**config.mk**
```make
export PLATFORM = ihp-sg13g2
export DESIGN_NAME = seq_gen_param
export DESIGN_NICKNAME = d
export VERILOG_FILES = /design/src/rtl/seq_gen_param.sv
export SDC_FILE = /design/constraint.sdc
export NUM_CORES = 1
export LEC_CHECK = 0
export ABC_CLOCK_PERIOD_IN_PS = 3280
export BUFFER_PORTS_ARGS = -buffer_cell sg13g2_buf_1
export CAP_MARGIN = 20
export CORE_ASPECT_RATIO = 0.9
export CORE_UTILIZATION = 30
export DETAILED_ROUTE_END_ITERATION = 7
export SYNTH_ARGS = -nofsm -noshare
export SYNTH_HDL_FRONTEND = slang
export SYNTH_SLANG_ARGS = --single-unit
export TNS_END_PERCENT = 50
```
**constraint.sdc**
```tcl
create_clock -name clk -period 3.28 [get_ports clk]
set_input_delay 0.492 -clock clk [delete_from_list [all_inputs] [get_ports clk]]
set_output_delay 0.492 -clock clk [all_outputs]
set_load 0.05 [all_outputs]
```
**src/rtl/seq_gen_param.sv**
```systemverilog
// seq_gen_param: start-triggered sequence engine. Loads two seeds, then
// iterates a selectable two-term recurrence, emitting one registered term per
// cycle for a programmable count, and closes with a one-cycle done pulse.
module seq_gen_param #(
    parameter int WIDTH   = 16,
    parameter int COUNT_W = 8
) (
    input  logic               clk,
    input  logic               reset,
    input  logic               start,
    input  logic [1:0]         mode,
    input  logic [WIDTH-1:0]   init0,
    input  logic [WIDTH-1:0]   init1,
    input  logic [COUNT_W-1:0] n_terms,
    output logic [WIDTH-1:0]   seq_out,
    output logic               out_valid,
    output logic               busy,
    output logic               done,
    output logic               overflow
);

    typedef enum logic [2:0] {
        S_IDLE  = 3'd0,
        S_LOAD0 = 3'd1,
        S_LOAD1 = 3'd2,
        S_RUN   = 3'd3,
        S_DONE  = 3'd4
    } state_t;

    // One recurrence step: returns {wrap_flag, next_term}.
    function automatic logic [WIDTH:0] step_fn(input logic [1:0]       m,
                                               input logic [WIDTH-1:0] a,
                                               input logic [WIDTH-1:0] b);
        logic [WIDTH:0] res;
        case (m)
            2'b00:   res = {1'b0, a} + {1'b0, b};                 // carry-out is the wrap
            2'b01:   res = {(a > b), b - a};                      // borrow when R0 > R1
            2'b10:   res = {b[WIDTH-1], b[WIDTH-2:0], 1'b0};      // MSB shifted out
            2'b11:   res = {1'b0, a ^ b};
            default: res = {1'b0, a ^ b};
        endcase
        return res;
    endfunction

    state_t               state_q, state_d;
    logic [1:0]           mode_q, mode_d;
    logic [WIDTH-1:0]     init0_q, init0_d;
    logic [WIDTH-1:0]     init1_q, init1_d;
    logic [COUNT_W-1:0]   n_q, n_d;
    logic [WIDTH-1:0]     r0_q, r0_d;
    logic [WIDTH-1:0]     r1_q, r1_d;
    logic [COUNT_W-1:0]   cnt_q, cnt_d;
    logic [WIDTH-1:0]     seq_out_q, seq_out_d;
    logic                 out_valid_q, out_valid_d;
    logic                 busy_q, busy_d;
    logic                 done_q, done_d;
    logic                 overflow_q, overflow_d;
    logic [WIDTH:0]       step_s;

    // Next-state and datapath decode; every output is registered from here.
    always_comb begin
        state_d     = state_q;
        mode_d      = mode_q;
        init0_d     = init0_q;
        init1_d     = init1_q;
        n_d         = n_q;
        r0_d        = r0_q;
        r1_d        = r1_q;
        cnt_d       = cnt_q;
        seq_out_d   = seq_out_q;
        out_valid_d = 1'b0;
        done_d      = 1'b0;
        overflow_d  = overflow_q;
        step_s      = step_fn(mode_q, r0_q, r1_q);
        case (state_q)
            S_IDLE: begin
                if (start) begin
                    mode_d     = mode;
                    init0_d    = init0;
                    init1_d    = init1;
                    n_d        = n_terms;
                    overflow_d = 1'b0;
                    if (n_terms == {COUNT_W{1'b0}}) begin
                        state_d = S_DONE;
                    end else begin
                        state_d = S_LOAD0;
                    end
                end else begin
                    state_d = S_IDLE;
                end
            end
            S_LOAD0: begin
                r0_d        = init0_q;
                seq_out_d   = init0_q;
                out_valid_d = 1'b1;
                cnt_d       = COUNT_W'(1);
                if (n_q == COUNT_W'(1)) begin
                    state_d = S_DONE;
                end else begin
                    state_d = S_LOAD1;
                end
            end
            S_LOAD1: begin
                r1_d        = init1_q;
                seq_out_d   = init1_q;
                out_valid_d = 1'b1;
                cnt_d       = COUNT_W'(2);
                if (n_q == COUNT_W'(2)) begin
                    state_d = S_DONE;
                end else begin
                    state_d = S_RUN;
                end
            end
            S_RUN: begin
                r0_d        = r1_q;
                r1_d        = step_s[WIDTH-1:0];
                seq_out_d   = step_s[WIDTH-1:0];
                out_valid_d = 1'b1;
                cnt_d       = cnt_q + COUNT_W'(1);
                overflow_d  = overflow_q | step_s[WIDTH];
                if (cnt_d == n_q) begin
                    state_d = S_DONE;
                end else begin
                    state_d = S_RUN;
                end
            end
            S_DONE: begin
                done_d  = 1'b1;
                state_d = S_IDLE;
            end
            default: begin
                state_d = S_IDLE;
            end
        endcase
        busy_d = (state_d != S_IDLE);
    end

    // State and datapath registers with asynchronous clear.
    always_ff @(posedge clk or posedge reset) begin
        if (reset) begin
            state_q     <= S_IDLE;
            mode_q      <= 2'b00;
            init0_q     <= {WIDTH{1'b0}};
            init1_q     <= {WIDTH{1'b0}};
            n_q         <= {COUNT_W{1'b0}};
            r0_q        <= {WIDTH{1'b0}};
            r1_q        <= {WIDTH{1'b0}};
            cnt_q       <= {COUNT_W{1'b0}};
            seq_out_q   <= {WIDTH{1'b0}};
            out_valid_q <= 1'b0;
            busy_q      <= 1'b0;
            done_q      <= 1'b0;
            overflow_q  <= 1'b0;
        end else begin
            state_q     <= state_d;
            mode_q      <= mode_d;
            init0_q     <= init0_d;
            init1_q     <= init1_d;
            n_q         <= n_d;
            r0_q        <= r0_d;
            r1_q        <= r1_d;
            cnt_q       <= cnt_d;
            seq_out_q   <= seq_out_d;
            out_valid_q <= out_valid_d;
            busy_q      <= busy_d;
            done_q      <= done_d;
            overflow_q  <= overflow_d;
        end
    end

    assign seq_out   = seq_out_q;
    assign out_valid = out_valid_q;
    assign busy      = busy_q;
    assign done      = done_q;
    assign overflow  = overflow_q;

endmodule

```
==> metrics.cfg, run 1 <==
[routing]
firstDrtPassIters = 5
wl_metal2_mm = 12.5
drtAntennaViolNets = 0
drt-total-wl_mm = 26.1
drcViolationCount = 0
dr_wl_metal3_mm = 12.7
metal4_length_um = 798
vias_per_cell = 6.53
drt-initial-drc-count = 352
vias = 5989
wl_per_cell_um = 28.4

[sta]
min_period_ns = 2.34
setup_viol = 0
fanout_violations = 1
fmax_mhz = 427
tns_ns = 0
hold_viol = 0
whs_ns = 0.290
drv_slew = 0
clock_skew_ns = 0.00730
max-slew-margin-rel_pct = 77.3
tightest_slew_ns = 0.568
finalCritPeriodShare_pct = 71.4
grt_setup_unrepaired = no

[min_path]
hold_class = reg2reg
hold_path_depth = 2

[clock_network]
numCtsBuffers = 17
clk_root_buffer_cell = buf_8
cts_setup_buffers = 0
tritoncts = built
cts_max_level = 4
clk_latency_ns = 0.31
post_cts_resized = 0
cts.sinks = 105
cts_buffer_depth = 2
ctsHoldBuffers = 0
clk_pin_slew_worst_paths_ns = 0.03

[power]
design_power_total_mw = 7.44
p_seq_share_pct = 40.0
ir_drop_mv = 8.04
swShare_pct = 37.0
power_density_mw_per_mm2 = 552
p_comb_share_pct = 44.9
power_frac_clock_pct = 15.1
intPower_mw = 4.69
p_switching_mw = 2.75
leakage_nw = 1760

[worst_setup_path]
cp_max_fo = 7
cpPeakStageDelay_ns = 0.30
critPathKind = reg2reg
cp.required_ns = 3.45
critPathLaunchType = register
arrival_ns = 2.51
ff2ff_path_depth = 11
worstPathCellList = nand2b_2 > o21ai_1 > a221oi_1 > a21oi_1 > nand4_1 > a22oi_1 > a221oi_1 > nor3_2 > mux2_1 > o21ai_1 > nand3_1
cp_num_cells = 11
end_kind = register
critPathBufInv = 0
critPathTopFamily = compound AO/OA/AOI/OAI gates
slowest_stage = o21ai_1

[die]
dieArea_mm2 = 0.0574
core_area_mm2 = 0.0406
row_count = 50
nWellTaps = 0
io_pins = 65
die_h_um = 229
fp.dieW_um = 251
start_util_pct = 30.9

[layout]
fin_area_mm2 = 0.0135
final_common_cell = buf_1
num_antenna_cells = 0
fillers = 2685
fin_nets = 957
layout-drive-gt1-share_pct = 3.05
area_delta_synth_final_pct = 7.52
fin_util_pct = 33.2
final_cell_mix = 142 x buf_1, 105 x dfrbpq_1, 96 x o21ai_1, 89 x nand2_1, 74 x a21oi_1

[synth]
synthCells = 826
syn_nets = 871
synth_seq_area_share_pct = 41.0
synthFlopType = dfrbpq_1
syn_avg_cell_area_um2 = 15.2
synth_area_mm2 = 0.0125
synth_cell_types = 38
ys_ff_latch = 105
synth.yosys.warnings = 1

[global_routing]
overflow = 0
grt_usage_pct = 6.06
grt_pass1_wl_mm = 40.0
grt_max_degree = 17
antenna_found_initial = 0
grt_pass1_vias = 6062

[place]
port_buffers = 64
dpl_cell_area_mm2 = 0.0127
hpwlAfterDp_mm = 20.4
routabilityCongestion = 0.498

[outcome]
violations = fanout limit
status = complete, but fails checks

[job]
maxCapViolCount = 0

## path summary, 6_finish.rpt
kind                                      from                    to  slack (ns)
setup / recovery           r1_q[0]$_DFFE_PP0P_  r1_q[14]$_DFFE_PP0P_        0.94
setup reg to reg           r1_q[0]$_DFFE_PP0P_  r1_q[14]$_DFFE_PP0P_        0.94
min in group asynchronous                reset  state_q[0]$_DFF_PP0_        0.56
hold reg to reg            r0_q[2]$_DFFE_PP0P_   r0_q[2]$_DFFE_PP0P_        0.29
max in group asynchronous                reset   r1_q[7]$_DFFE_PP0P_        1.99
hold / removal             r0_q[2]$_DFFE_PP0P_   r0_q[2]$_DFFE_PP0P_        0.29
## per-layer routing
| layer | vias to the layer above | track usage, % | share of wire [%] |
|---|---|---|---|
| Metal5 | - | 0 | 0.13 |
| Metal4 | 6 | 0.0913 | 3.1 |
| Metal3 | 135 | 10.8 | 49 |
| Metal2 | 2732 | 13.6 | 48 |
| Metal1 | 3116 | - | - |
## flip-flops by register name, summed over array words and instances (netlist names), 2 cells and up
signal and flops:
r1_q 16, mode_q 2, seq_out 16, init0_q 16
r0_q 16, state_q 3, n_q 8, init1_q 16
cnt_q 8
## logic make-up (layout without fill, tap and decap cells)
logic type	Yosys count	count (layout)	share of synthesized area, %
buffers and inverters	110	201	8.52
multiplexers	65	65	9.43
AND/OR/NAND/NOR	292	292	19.7
XOR/XNOR	33	33	3.82
flip-flops	105	105	41.0
AO/OA/AOI/OAI	221	221	17.5
## through the flow
stage	setup slack, ns	cells
after CTS	0.968	917
after global routing	0.712	917
after detailed placement	0.991	893
final	0.938	917
after floorplan	0.775	826
after global placement	1.05	893
## layout make-up
cell class	instances	area, um^2	area share (%)
repair buffers	142	1030	7.64
clock inverters	7	38.1	0.283
inverters	35	194	1.44
flip-flops and latches	105	5140	38.1
clock buffers	17	749	5.56
multi-input cells	611	6330	46.9
## cell usage after synthesis, types with 2 or more instances
cell type,count,area share [%]
or2_1,7,0.51
nand4_1,3,0.26
a22oi_1,19,1.6
or4_1,3,0.35
buf_4,3,0.35
dfrbpq_1,105,41
nand3_1,25,1.8
inv_2,2,0.12
nor3_1,17,1.2
inv_1,33,1.4
nand2_1,89,5.2
nor4_1,10,0.87
a21oi_1,74,5.4
mux2_2,2,0.32
a221oi_1,19,2.2
o21ai_1,96,6.9
and2_1,7,0.51
nor3_2,2,0.26
a21o_1,12,1.2
and3_1,3,0.30
mux2_1,63,9.1
nor2b_1,27,2.0
nand2b_1,22,1.6
buf_8,16,3.0
buf_2,5,0.36
xnor2_1,20,2.3
nand3b_1,3,0.30
buf_1,50,2.9
or3_1,2,0.20
xor2_1,13,1.5
nor2_1,67,3.9
## worst register-to-register path, stage delays in order, from the launching register on
cell	delay, ns
dfrbpq_1	0.23
nand2b_2	0.14
o21ai_1	0.30
a221oi_1	0.17
a21oi_1	0.19
nand4_1	0.22
a22oi_1	0.26
a221oi_1	0.18
nor3_2	0.13
mux2_1	0.17
o21ai_1	0.13
nand3_1	0.09
## power by group through the flow
stage / Combinational, mW / Clock, mW / Sequential (mW)
detailed placement: 3.30 / 0 / 3.00
finish: 3.35 / 1.12 / 2.98
CTS: 3.33 / 1.14 / 2.99
global placement: 3.25 / 0 / 2.99
floorplan: 2.76 / 0 / 2.96
global route: 3.69 / 1.18 / 3.04
Power figures use the tool's default switching activity.
==> run 2, diff against run 1 <==
--- a/config.mk
+++ b/config.mk
@@ -5,7 +5,8 @@
 export SDC_FILE = /design/constraint.sdc
 export NUM_CORES = 1
 export LEC_CHECK = 0
-export ABC_CLOCK_PERIOD_IN_PS = 3280
+export ABC_AREA = 1
+export ABC_CLOCK_PERIOD_IN_PS = 2300
 export BUFFER_PORTS_ARGS = -buffer_cell sg13g2_buf_1
 export CAP_MARGIN = 20
 export CORE_ASPECT_RATIO = 0.9
==> constraint.sdc (replaced) <==
create_clock -name clk -period 2.3 [get_ports clk]
set_input_delay 0.345 -clock clk [delete_from_list [all_inputs] [get_ports clk]]
set_output_delay 0.345 -clock clk [all_outputs]
set_load 0.05 [all_outputs]
==> run 2 against run 1 <==
  * Global-route usage shrank 0.092 points
  * Setup slack lost 0.73 ns
  * Clock power up 42%
  * Cell count down 6.4%
  * Combinational power grew 13%
  * Sequential power increased by 39%
  * Clock-buffer cell count stayed put
  * Clock skew rose by 0.014 ns
  * Cell area fell by 7.7%
  * The run still ends with fanout limit unresolved
  * Die area is 10% lower
==> metrics.cfg, run 2 <==
[die]
die_h_um = 217  ; was 229 um
dieArea_mm2 = 0.0514  ; was 0.0574 mm^2
start_util_pct = 30.8  ; was 30.9%
nWellTaps = 0  ; unchanged
row_count = 47  ; was 50
fp.dieW_um = 237  ; was 251 um
core_area_mm2 = 0.0358  ; was 0.0406 mm^2
io_pins = 65  ; unchanged

[synth]
synthCells = 728  ; was 826
synth.area.top_cells = dfrbpq_1 47%, nand3_1 5.5%, mux2_1 5.1%, inv_1 5.0%, nand2_1 4.9%  ; was dfrbpq_1 41%, mux2_1 9.1%, o21ai_1 6.9%, a21oi_1 5.4%, nand2_1 5.2%
yosys.cell_count.top_type = dfrbpq_1  ; unchanged
ys_ff_latch = 105  ; unchanged
syn_avg_cell_area_um2 = 15.1  ; was 15.2 um^2
synth_area_mm2 = 0.0110  ; was 0.0125 mm^2
yosysTopAreaCellShare_pct = 46.7  ; was 41.0%
synth_seq_area_share_pct = 46.7  ; was 41.0%
synth_top_area_cell = dfrbpq_1  ; unchanged
synth_cell_types = 34  ; was 38
syn_nets = 773  ; was 871
synthFlopType = dfrbpq_1  ; unchanged
synth.yosys.warnings = 1  ; unchanged
synth_common_cells = 105 x dfrbpq_1, 101 x inv_1, 75 x nand2_1  ; was 105 x dfrbpq_1, 96 x o21ai_1, 89 x nand2_1

[sta]
tightest_slew_ns = 0.300  ; was 0.568 ns
clock_skew_ns = 0.0210  ; was 0.00730 ns
whs_ns = 0.217  ; was 0.290 ns
fanout_violations = 1  ; unchanged
setup_viol = 0  ; unchanged
min_period_ns = 2.09  ; was 2.34 ns
finalCritPeriodShare_pct = 91.1  ; was 71.4%
tns_ns = 0  ; unchanged
max-slew-margin-rel_pct = 88.1  ; was 77.3%
hold_viol = 0  ; unchanged
drv_slew = 0  ; unchanged
fmax_mhz = 477  ; was 427 MHz

[layout]
final_cell_mix = 131 x buf_1, 107 x inv_1, 102 x dfrbpq_1, 75 x nand2_1, 67 x nand3_1  ; was 142 x buf_1, 105 x dfrbpq_1, 96 x o21ai_1, 89 x nand2_1, 74 x a21oi_1
fin_util_pct = 34.8  ; was 33.2%
area_delta_synth_final_pct = 12.9  ; was 7.52%
layout-drive-gt1-share_pct = 10.8  ; was 3.05%
num_antenna_cells = 0  ; unchanged
fin_nets = 898  ; was 957
fillers = 2331  ; was 2,685
final_common_cell = buf_1  ; unchanged

[worst_setup_path]
arrival_ns = 2.27  ; was 2.51 ns
end_kind = register  ; unchanged
cp_max_fo = 5  ; was 7
ff2ff_path_depth = 27  ; was 11
critPathKind = reg2reg  ; unchanged
cp.required_ns = 2.48  ; was 3.45 ns
r2r_slack_ns = 0.21  ; was 0.94 ns
worstReg2RegEnd = seq_out[14]$_DFFE_PP0P_  ; was r1_q[14]$_DFFE_PP0P_
worstReg2RegStart = r0_q[1]$_DFFE_PP0P_  ; was r1_q[0]$_DFFE_PP0P_
critPathLaunchType = register  ; unchanged

[place]
routabilityCongestion = 0.512  ; was 0.498
hpwlAfterDp_mm = 18.1  ; was 20.4 mm
port_buffers = 64  ; unchanged

[power]
design_power_total_mw = 9.51  ; was 7.44 mW
leakage_nw = 1520  ; was 1760 nW
ir_drop_mv = 16.7  ; was 8.04 mV
power_density_mw_per_mm2 = 764  ; was 552 mW/mm^2

[job]
maxCapViolCount = 0  ; unchanged

[outcome]
status = complete, but fails checks  ; unchanged
violations = fanout limit  ; unchanged

[routing]
wl_metal2_mm = 11.2  ; was 12.5 mm
metal4_length_um = 482  ; was 798 um
firstDrtPassIters = 4  ; was 5
dr_wl_metal3_mm = 11.2  ; was 12.7 mm
drcViolationCount = 0  ; unchanged
drtAntennaViolNets = 0  ; unchanged
vias_per_cell = 6.23  ; was 6.53
wl_per_cell_um = 26.7  ; was 28.4 um
vias = 5345  ; was 5,989
drt-total-wl_mm = 22.9  ; was 26.1 mm
drt-initial-drc-count = 276  ; was 352

[clock_network]
numCtsBuffers = 17  ; unchanged
cts_max_level = 4  ; unchanged
tritoncts = built  ; unchanged
clk_pin_slew_worst_paths_ns = 0.03  ; about the same
cts.sinks = 105  ; unchanged
cts_buffer_depth = 2  ; unchanged
ctsHoldBuffers = 0  ; unchanged
clk_latency_ns = 0.31  ; about the same
clk_root_buffer_cell = buf_8  ; unchanged

[min_path]
hold_class = in2reg  ; was reg2reg
min_from = init0[5]  ; was r0_q[2]$_DFFE_PP0P_
hold_path_end = init0_q[5]$_DFFE_PP0P_  ; was r0_q[2]$_DFFE_PP0P_
hold_path_depth = 2  ; unchanged

[global_routing]
grt_pass1_wl_mm = 35.6  ; was 40.0 mm
grt_pass1_vias = 5538  ; was 6,062
antenna_found_initial = 0  ; unchanged
grt_usage_pct = 5.97  ; was 6.06%
grt_max_degree = 17  ; unchanged
overflow = 0  ; unchanged

-- run 2: worst max-delay path by stage --
stage,endpoint,depth (start not counted),slack (ns),from
2_1_floorplan,overflow$_DFFE_PP0P_,25,0.45,r1_q[1]$_DFFE_PP0P_
3_3_place_gp,seq_out[15]$_DFFE_PP0P_,23,0.29,r1_q[1]$_DFFE_PP0P_
3_5_place_dp,r1_q[15]$_DFFE_PP0P_,28,0.22,r1_q[1]$_DFFE_PP0P_
4_1_cts,seq_out[14]$_DFFE_PP0P_,27,0.18,r1_q[1]$_DFFE_PP0P_
5_1_grt,r1_q[15]$_DFFE_PP0P_,28,-0.03,r0_q[1]$_DFFE_PP0P_
6_report,seq_out[14]$_DFFE_PP0P_,27,0.21,r0_q[1]$_DFFE_PP0P_
-- run 2: repair_timing --
item / in CTS / in global routing
gates resized for setup: 0 / 3
setup buffers: 0 / 14
endpoints found under the setup margin: 0 / 10
-- run 2: final cells by class --
class | count | area, um^2 | share of cell area, %
Clock buffer | 17 | 749 | 6.02
Sequential cell | 105 | 5150 | 41.4
Clock inverter | 7 | 38.1 | 0.306
Timing Repair Buffer | 136 | 996 | 8.00
Inverter | 103 | 566 | 4.55
Multi-Input combinational cell | 490 | 4950 | 39.8
-- run 2: kinds of logic after synthesis --
| group | count (synthesis) | synth area share (%) |
|---|---|---|
| simple gates | 285 | 22.7 |
| compound gates | 153 | 14.3 |
| xor+xnor | 21 | 2.76 |
| mux | 31 | 5.10 |
| flops | 105 | 46.7 |
| buf+inv | 133 | 8.47 |
-- run 2: layer usage --
| metal | vias to the layer above | share of wire [%] | global-route usage (%) |
|---|---|---|---|
| Metal1 | 2798 | - | - |
| Metal2 | 2438 | 49 | 12.9 |
| Metal3 | 105 | 49 | 11.0 |
| Metal4 | 4 | 2.1 | 0.140 |
| Metal5 | - | 0.087 | 0 |
-- run 2: metrics by stage --
step	worst slack (ns)	cell area (um^2)	std cells
6_report	0.205	12400	858
5_1_grt	-0.0346	12400	858
4_1_cts	0.179	12300	844
3_5_place_dp	0.218	11600	820
3_3_place_gp	0.291	11600	820
2_1_floorplan	0.448	11000	728
-- run 2: power by group --
group | total, mW | internal (mW) | switching (mW)
clock | 1.59 | 1.05 | 0.533
combinational | 3.79 | 1.38 | 2.41
sequential | 4.13 | 3.67 | 0.458
total | 9.51 | 6.10 | 3.41
-- run 2: critical path, cell delays in order, from the launching register on --
cell and delay [ns]:
dfrbpq_2 0.21, xor2_1 0.18, nand2_2 0.10, nand2_2 0.04
nand2_2 0.06, nand2_2 0.04, nand2_2 0.07, nand2_2 0.04
nand2_2 0.06, nand2_2 0.04, nand2_2 0.06, nand2_2 0.04
nand2_2 0.06, nand2_2 0.04, nand2_2 0.06, nand2_2 0.04
nand2_2 0.06, nand2_2 0.04, nand2_2 0.07, nand2_2 0.05
nand2_2 0.08, nand2_2 0.05, nand3_1 0.11, nand3_1 0.07
nand3_1 0.10, nand2_2 0.05, nand2_2 0.07, a21oi_2 0.06
==> run 3, diff against run 2 <==
--- a/config.mk
+++ b/config.mk
@@ -9,9 +9,13 @@
 export ABC_CLOCK_PERIOD_IN_PS = 2300
 export BUFFER_PORTS_ARGS = -buffer_cell sg13g2_buf_1
 export CAP_MARGIN = 20
+export CELL_PAD_IN_SITES_DETAIL_PLACEMENT = 1
+export CELL_PAD_IN_SITES_GLOBAL_PLACEMENT = 1
 export CORE_ASPECT_RATIO = 0.9
 export CORE_UTILIZATION = 30
 export DETAILED_ROUTE_END_ITERATION = 7
+export PLACE_DENSITY_LB_ADDON = 0.1
+export SKIP_LAST_GASP = 1
 export SYNTH_ARGS = -nofsm -noshare
 export SYNTH_HDL_FRONTEND = slang
 export SYNTH_SLANG_ARGS = --single-unit
==> run 3 against run 2 <==
  * The run still ends with fanout limit unresolved
  * Clock-buffer cell count unchanged
  * First-iteration DRC count decreased by 34%
  * Register-to-register slack lost 0.08 ns
  * Setup slack worse by 0.085 ns
  * Die area unchanged
  * Maximum frequency shrank 3.9%
  * Core utilization increased by 0.15 points
  * Largest cell class unchanged
  * Largest power group unchanged
  * Highest routed layer unchanged
==> metrics.cfg, run 3 (synthesis results as in run 2) <==
[power]
p_seq_share_pct = 42.6  ; was 43.4%
leakage_nw = 1440  ; was 1520 nW
power_frac_clock_pct = 16.6  ; was 16.7%
design_power_total_mw = 9.73  ; was 9.51 mW
p_comb_share_pct = 40.8  ; was 39.9%
power_density_mw_per_mm2 = 778  ; was 764 mW/mm^2
swShare_pct = 36.8  ; was 35.8%
ir_drop_mv = 27.9  ; was 16.7 mV
intPower_mw = 6.15  ; was 6.10 mW
p_switching_mw = 3.58  ; was 3.41 mW

[sta]
max-slew-margin-rel_pct = 82.3  ; was 88.1%
drv_slew = 0  ; unchanged
fmax_mhz = 459  ; was 477 MHz
grt_setup_unrepaired = yes
setup_slack_ns = 0.121  ; was 0.205 ns
fanout_violations = 1  ; unchanged
hold_viol = 0  ; unchanged
finalCritPeriodShare_pct = 94.8  ; was 91.1%
setup_viol = 0  ; unchanged
tightest_slew_ns = 0.444  ; was 0.300 ns
clock_skew_ns = 0.00349  ; was 0.0210 ns
min_period_ns = 2.18  ; was 2.09 ns

[place]
port_buffers = 64  ; unchanged
routabilityCongestion = 0.501  ; was 0.512
pre_cts_ws_ns = 0.0791  ; was 0.218 ns
hpwlAfterDp_mm = 21.3  ; was 18.1 mm

[clock_network]
ctsHoldBuffers = 0  ; unchanged
cts.sinks = 105  ; unchanged
clk_root_buffer_cell = buf_8  ; unchanged
cts_max_level = 4  ; unchanged
clk_latency_ns = 0.30  ; was 0.31 ns
clk_pin_slew_worst_paths_ns = 0.03  ; about the same
cts_buffer_depth = 2  ; unchanged
tritoncts = built  ; unchanged
numCtsBuffers = 17  ; unchanged

[worst_setup_path]
worstReg2RegEnd = seq_out[15]$_DFFE_PP0P_  ; was seq_out[14]$_DFFE_PP0P_
ff2ff_path_depth = 23  ; was 27
cp_max_fo = 5  ; unchanged
worstReg2RegStart = r0_q[1]$_DFFE_PP0P_  ; unchanged
r2r_slack_ns = 0.12  ; was 0.21 ns
end_kind = register  ; unchanged
cp.required_ns = 2.48  ; about the same
critPathKind = reg2reg  ; unchanged
arrival_ns = 2.36  ; was 2.27 ns
critPathLaunchType = register  ; unchanged

[routing]
vias_per_cell = 6.24  ; was 6.23
wl_per_cell_um = 31.0  ; was 26.7 um
firstDrtPassIters = 4  ; unchanged
dr_wl_metal3_mm = 12.8  ; was 11.2 mm
drcViolationCount = 0  ; unchanged
drt-total-wl_mm = 26.8  ; was 22.9 mm
wl_metal2_mm = 13.5  ; was 11.2 mm
metal4_length_um = 535  ; was 482 um
vias = 5397  ; was 5,345
drt-initial-drc-count = 182  ; was 276
drtAntennaViolNets = 0  ; unchanged

[global_routing]
antenna_found_initial = 0  ; unchanged
grt_usage_pct = 6.99  ; was 5.97%
overflow = 0  ; unchanged
grt_pass1_wl_mm = 41.2  ; was 35.6 mm
grt_max_degree = 17  ; unchanged
grt_pass1_vias = 5918  ; was 5,538

[min_path]
hold_path_depth = 2  ; unchanged
hold_class = in2reg  ; unchanged
hold_path_end = init1_q[7]$_DFFE_PP0P_  ; was init0_q[5]$_DFFE_PP0P_
min_from = init1[7]  ; was init0[5]

[die]
dieArea_mm2 = 0.0514  ; unchanged
io_pins = 65  ; unchanged
die_h_um = 217  ; unchanged
core_area_mm2 = 0.0358  ; unchanged
nWellTaps = 0  ; unchanged
start_util_pct = 30.8  ; unchanged
row_count = 47  ; unchanged
fp.dieW_um = 237  ; unchanged

[layout]
num_antenna_cells = 0  ; unchanged
fin_nets = 905  ; was 898
area_delta_synth_final_pct = 13.4  ; was 12.9%
layout-drive-gt1-share_pct = 10.9  ; was 10.8%
final_cell_mix = 136 x buf_1, 107 x inv_1, 103 x dfrbpq_1, 75 x nand2_1, 67 x nand3_1  ; was 131 x buf_1, 107 x inv_1, 102 x dfrbpq_1, 75 x nand2_1, 67 x nand3_1
final_common_cell = buf_1  ; unchanged

[outcome]
violations = fanout limit  ; unchanged
status = complete, but fails checks  ; unchanged

[job]
maxCapViolCount = 0  ; unchanged

[run 3: changes by cell type in the layout (fill, tap and decap cells not counted)]
cell      delta
buf_2        +2
dfrbpq_2     -1
dfrbpq_1     +1
buf_1        +5
[run 3: what timing repair did]
item / in CTS / in global routing
setup endpoints to repair: 0 / 9
endpoints found under the hold margin: 0 / 0
gates resized for setup: 0 / 2
setup buffers: 0 / 18
[run 3: final cells by class]
class | instances | area, um^2
inverter | 103 | 566
timing repair buffer | 143 | 1050
multi-input combinational | 490 | 4950
fill | 2628 | 23300
clock inverter | 7 | 38.1
clock buffer | 17 | 749
sequential | 105 | 5150
[run 3: metal layers]
metal / vias to the layer above / GRT usage (%) / share of wire, %
Metal1: 2807 / - / -
Metal2: 2534 / 15.5 / 50
Metal3: 54 / 12.4 / 48
Metal5: - / 0 / 0.030
Metal4: 2 / 0.247 / 2.0
[run 3: worst max-delay path: stages, from the launching register on]
cell and delay, ns:
dfrbpq_2 0.21, xnor2_1 0.12, o21ai_1 0.13, nand2_2 0.05, nand2_2 0.07, nand2_2 0.04, nand2_2 0.07, nand3_1 0.08
nand3_1 0.16, nand2_2 0.07, nand3_1 0.12, nand2_2 0.06, nand3_1 0.11, nand2_2 0.06, nand3_1 0.11, nand2_2 0.06
nand3_1 0.13, nand3_1 0.08, nand2_1 0.07, nor2_2 0.05, nor2b_1 0.04, nand2_1 0.05, nand2_2 0.06, a21oi_2 0.06
[run 3: power groups by stage]
stage	Combinational, mW	Sequential (mW)	Clock (mW)
after CTS	3.88	4.16	1.65
after floorplan	2.74	4.24	0
after global placement	3.82	4.16	0
after global routing	4.45	4.24	1.72
final	3.98	4.14	1.61
after detailed placement	3.86	4.18	0
[run 3: worst max path at each step]
| stage | start | to | cells past startpoint |
|---|---|---|---|
| 5_1_grt | r1_q[1]$_DFFE_PP0P_ | seq_out[15]$_DFFE_PP0P_ | 23 |
| 4_1_cts | r1_q[1]$_DFFE_PP0P_ | seq_out[15]$_DFFE_PP0P_ | 23 |
| 3_3_place_gp | r1_q[1]$_DFFE_PP0P_ | r1_q[15]$_DFFE_PP0P_ | 22 |
| 2_1_floorplan | r1_q[1]$_DFFE_PP0P_ | overflow$_DFFE_PP0P_ | 25 |
| 3_5_place_dp | r1_q[1]$_DFFE_PP0P_ | seq_out[15]$_DFFE_PP0P_ | 23 |
| 6_report | r0_q[1]$_DFFE_PP0P_ | seq_out[15]$_DFFE_PP0P_ | 23 |
[run 3: stage by stage]
stage / instance area, um^2 / TNS [ns] / hold slack [ns] / utilization (%) / instances
floorplan: 11000 / 0 / 0.268 / - / 728
global placement: 11600 / 0 / 0.281 / 32.3 / 823
detailed placement: 11600 / 0 / 0.283 / 32.3 / 823
CTS: 12400 / 0 / 0.201 / 34.5 / 847
global route: 12500 / -0.209 / 0.201 / 34.9 / 865
finish: 12500 / 0 / 0.229 / 34.9 / 865
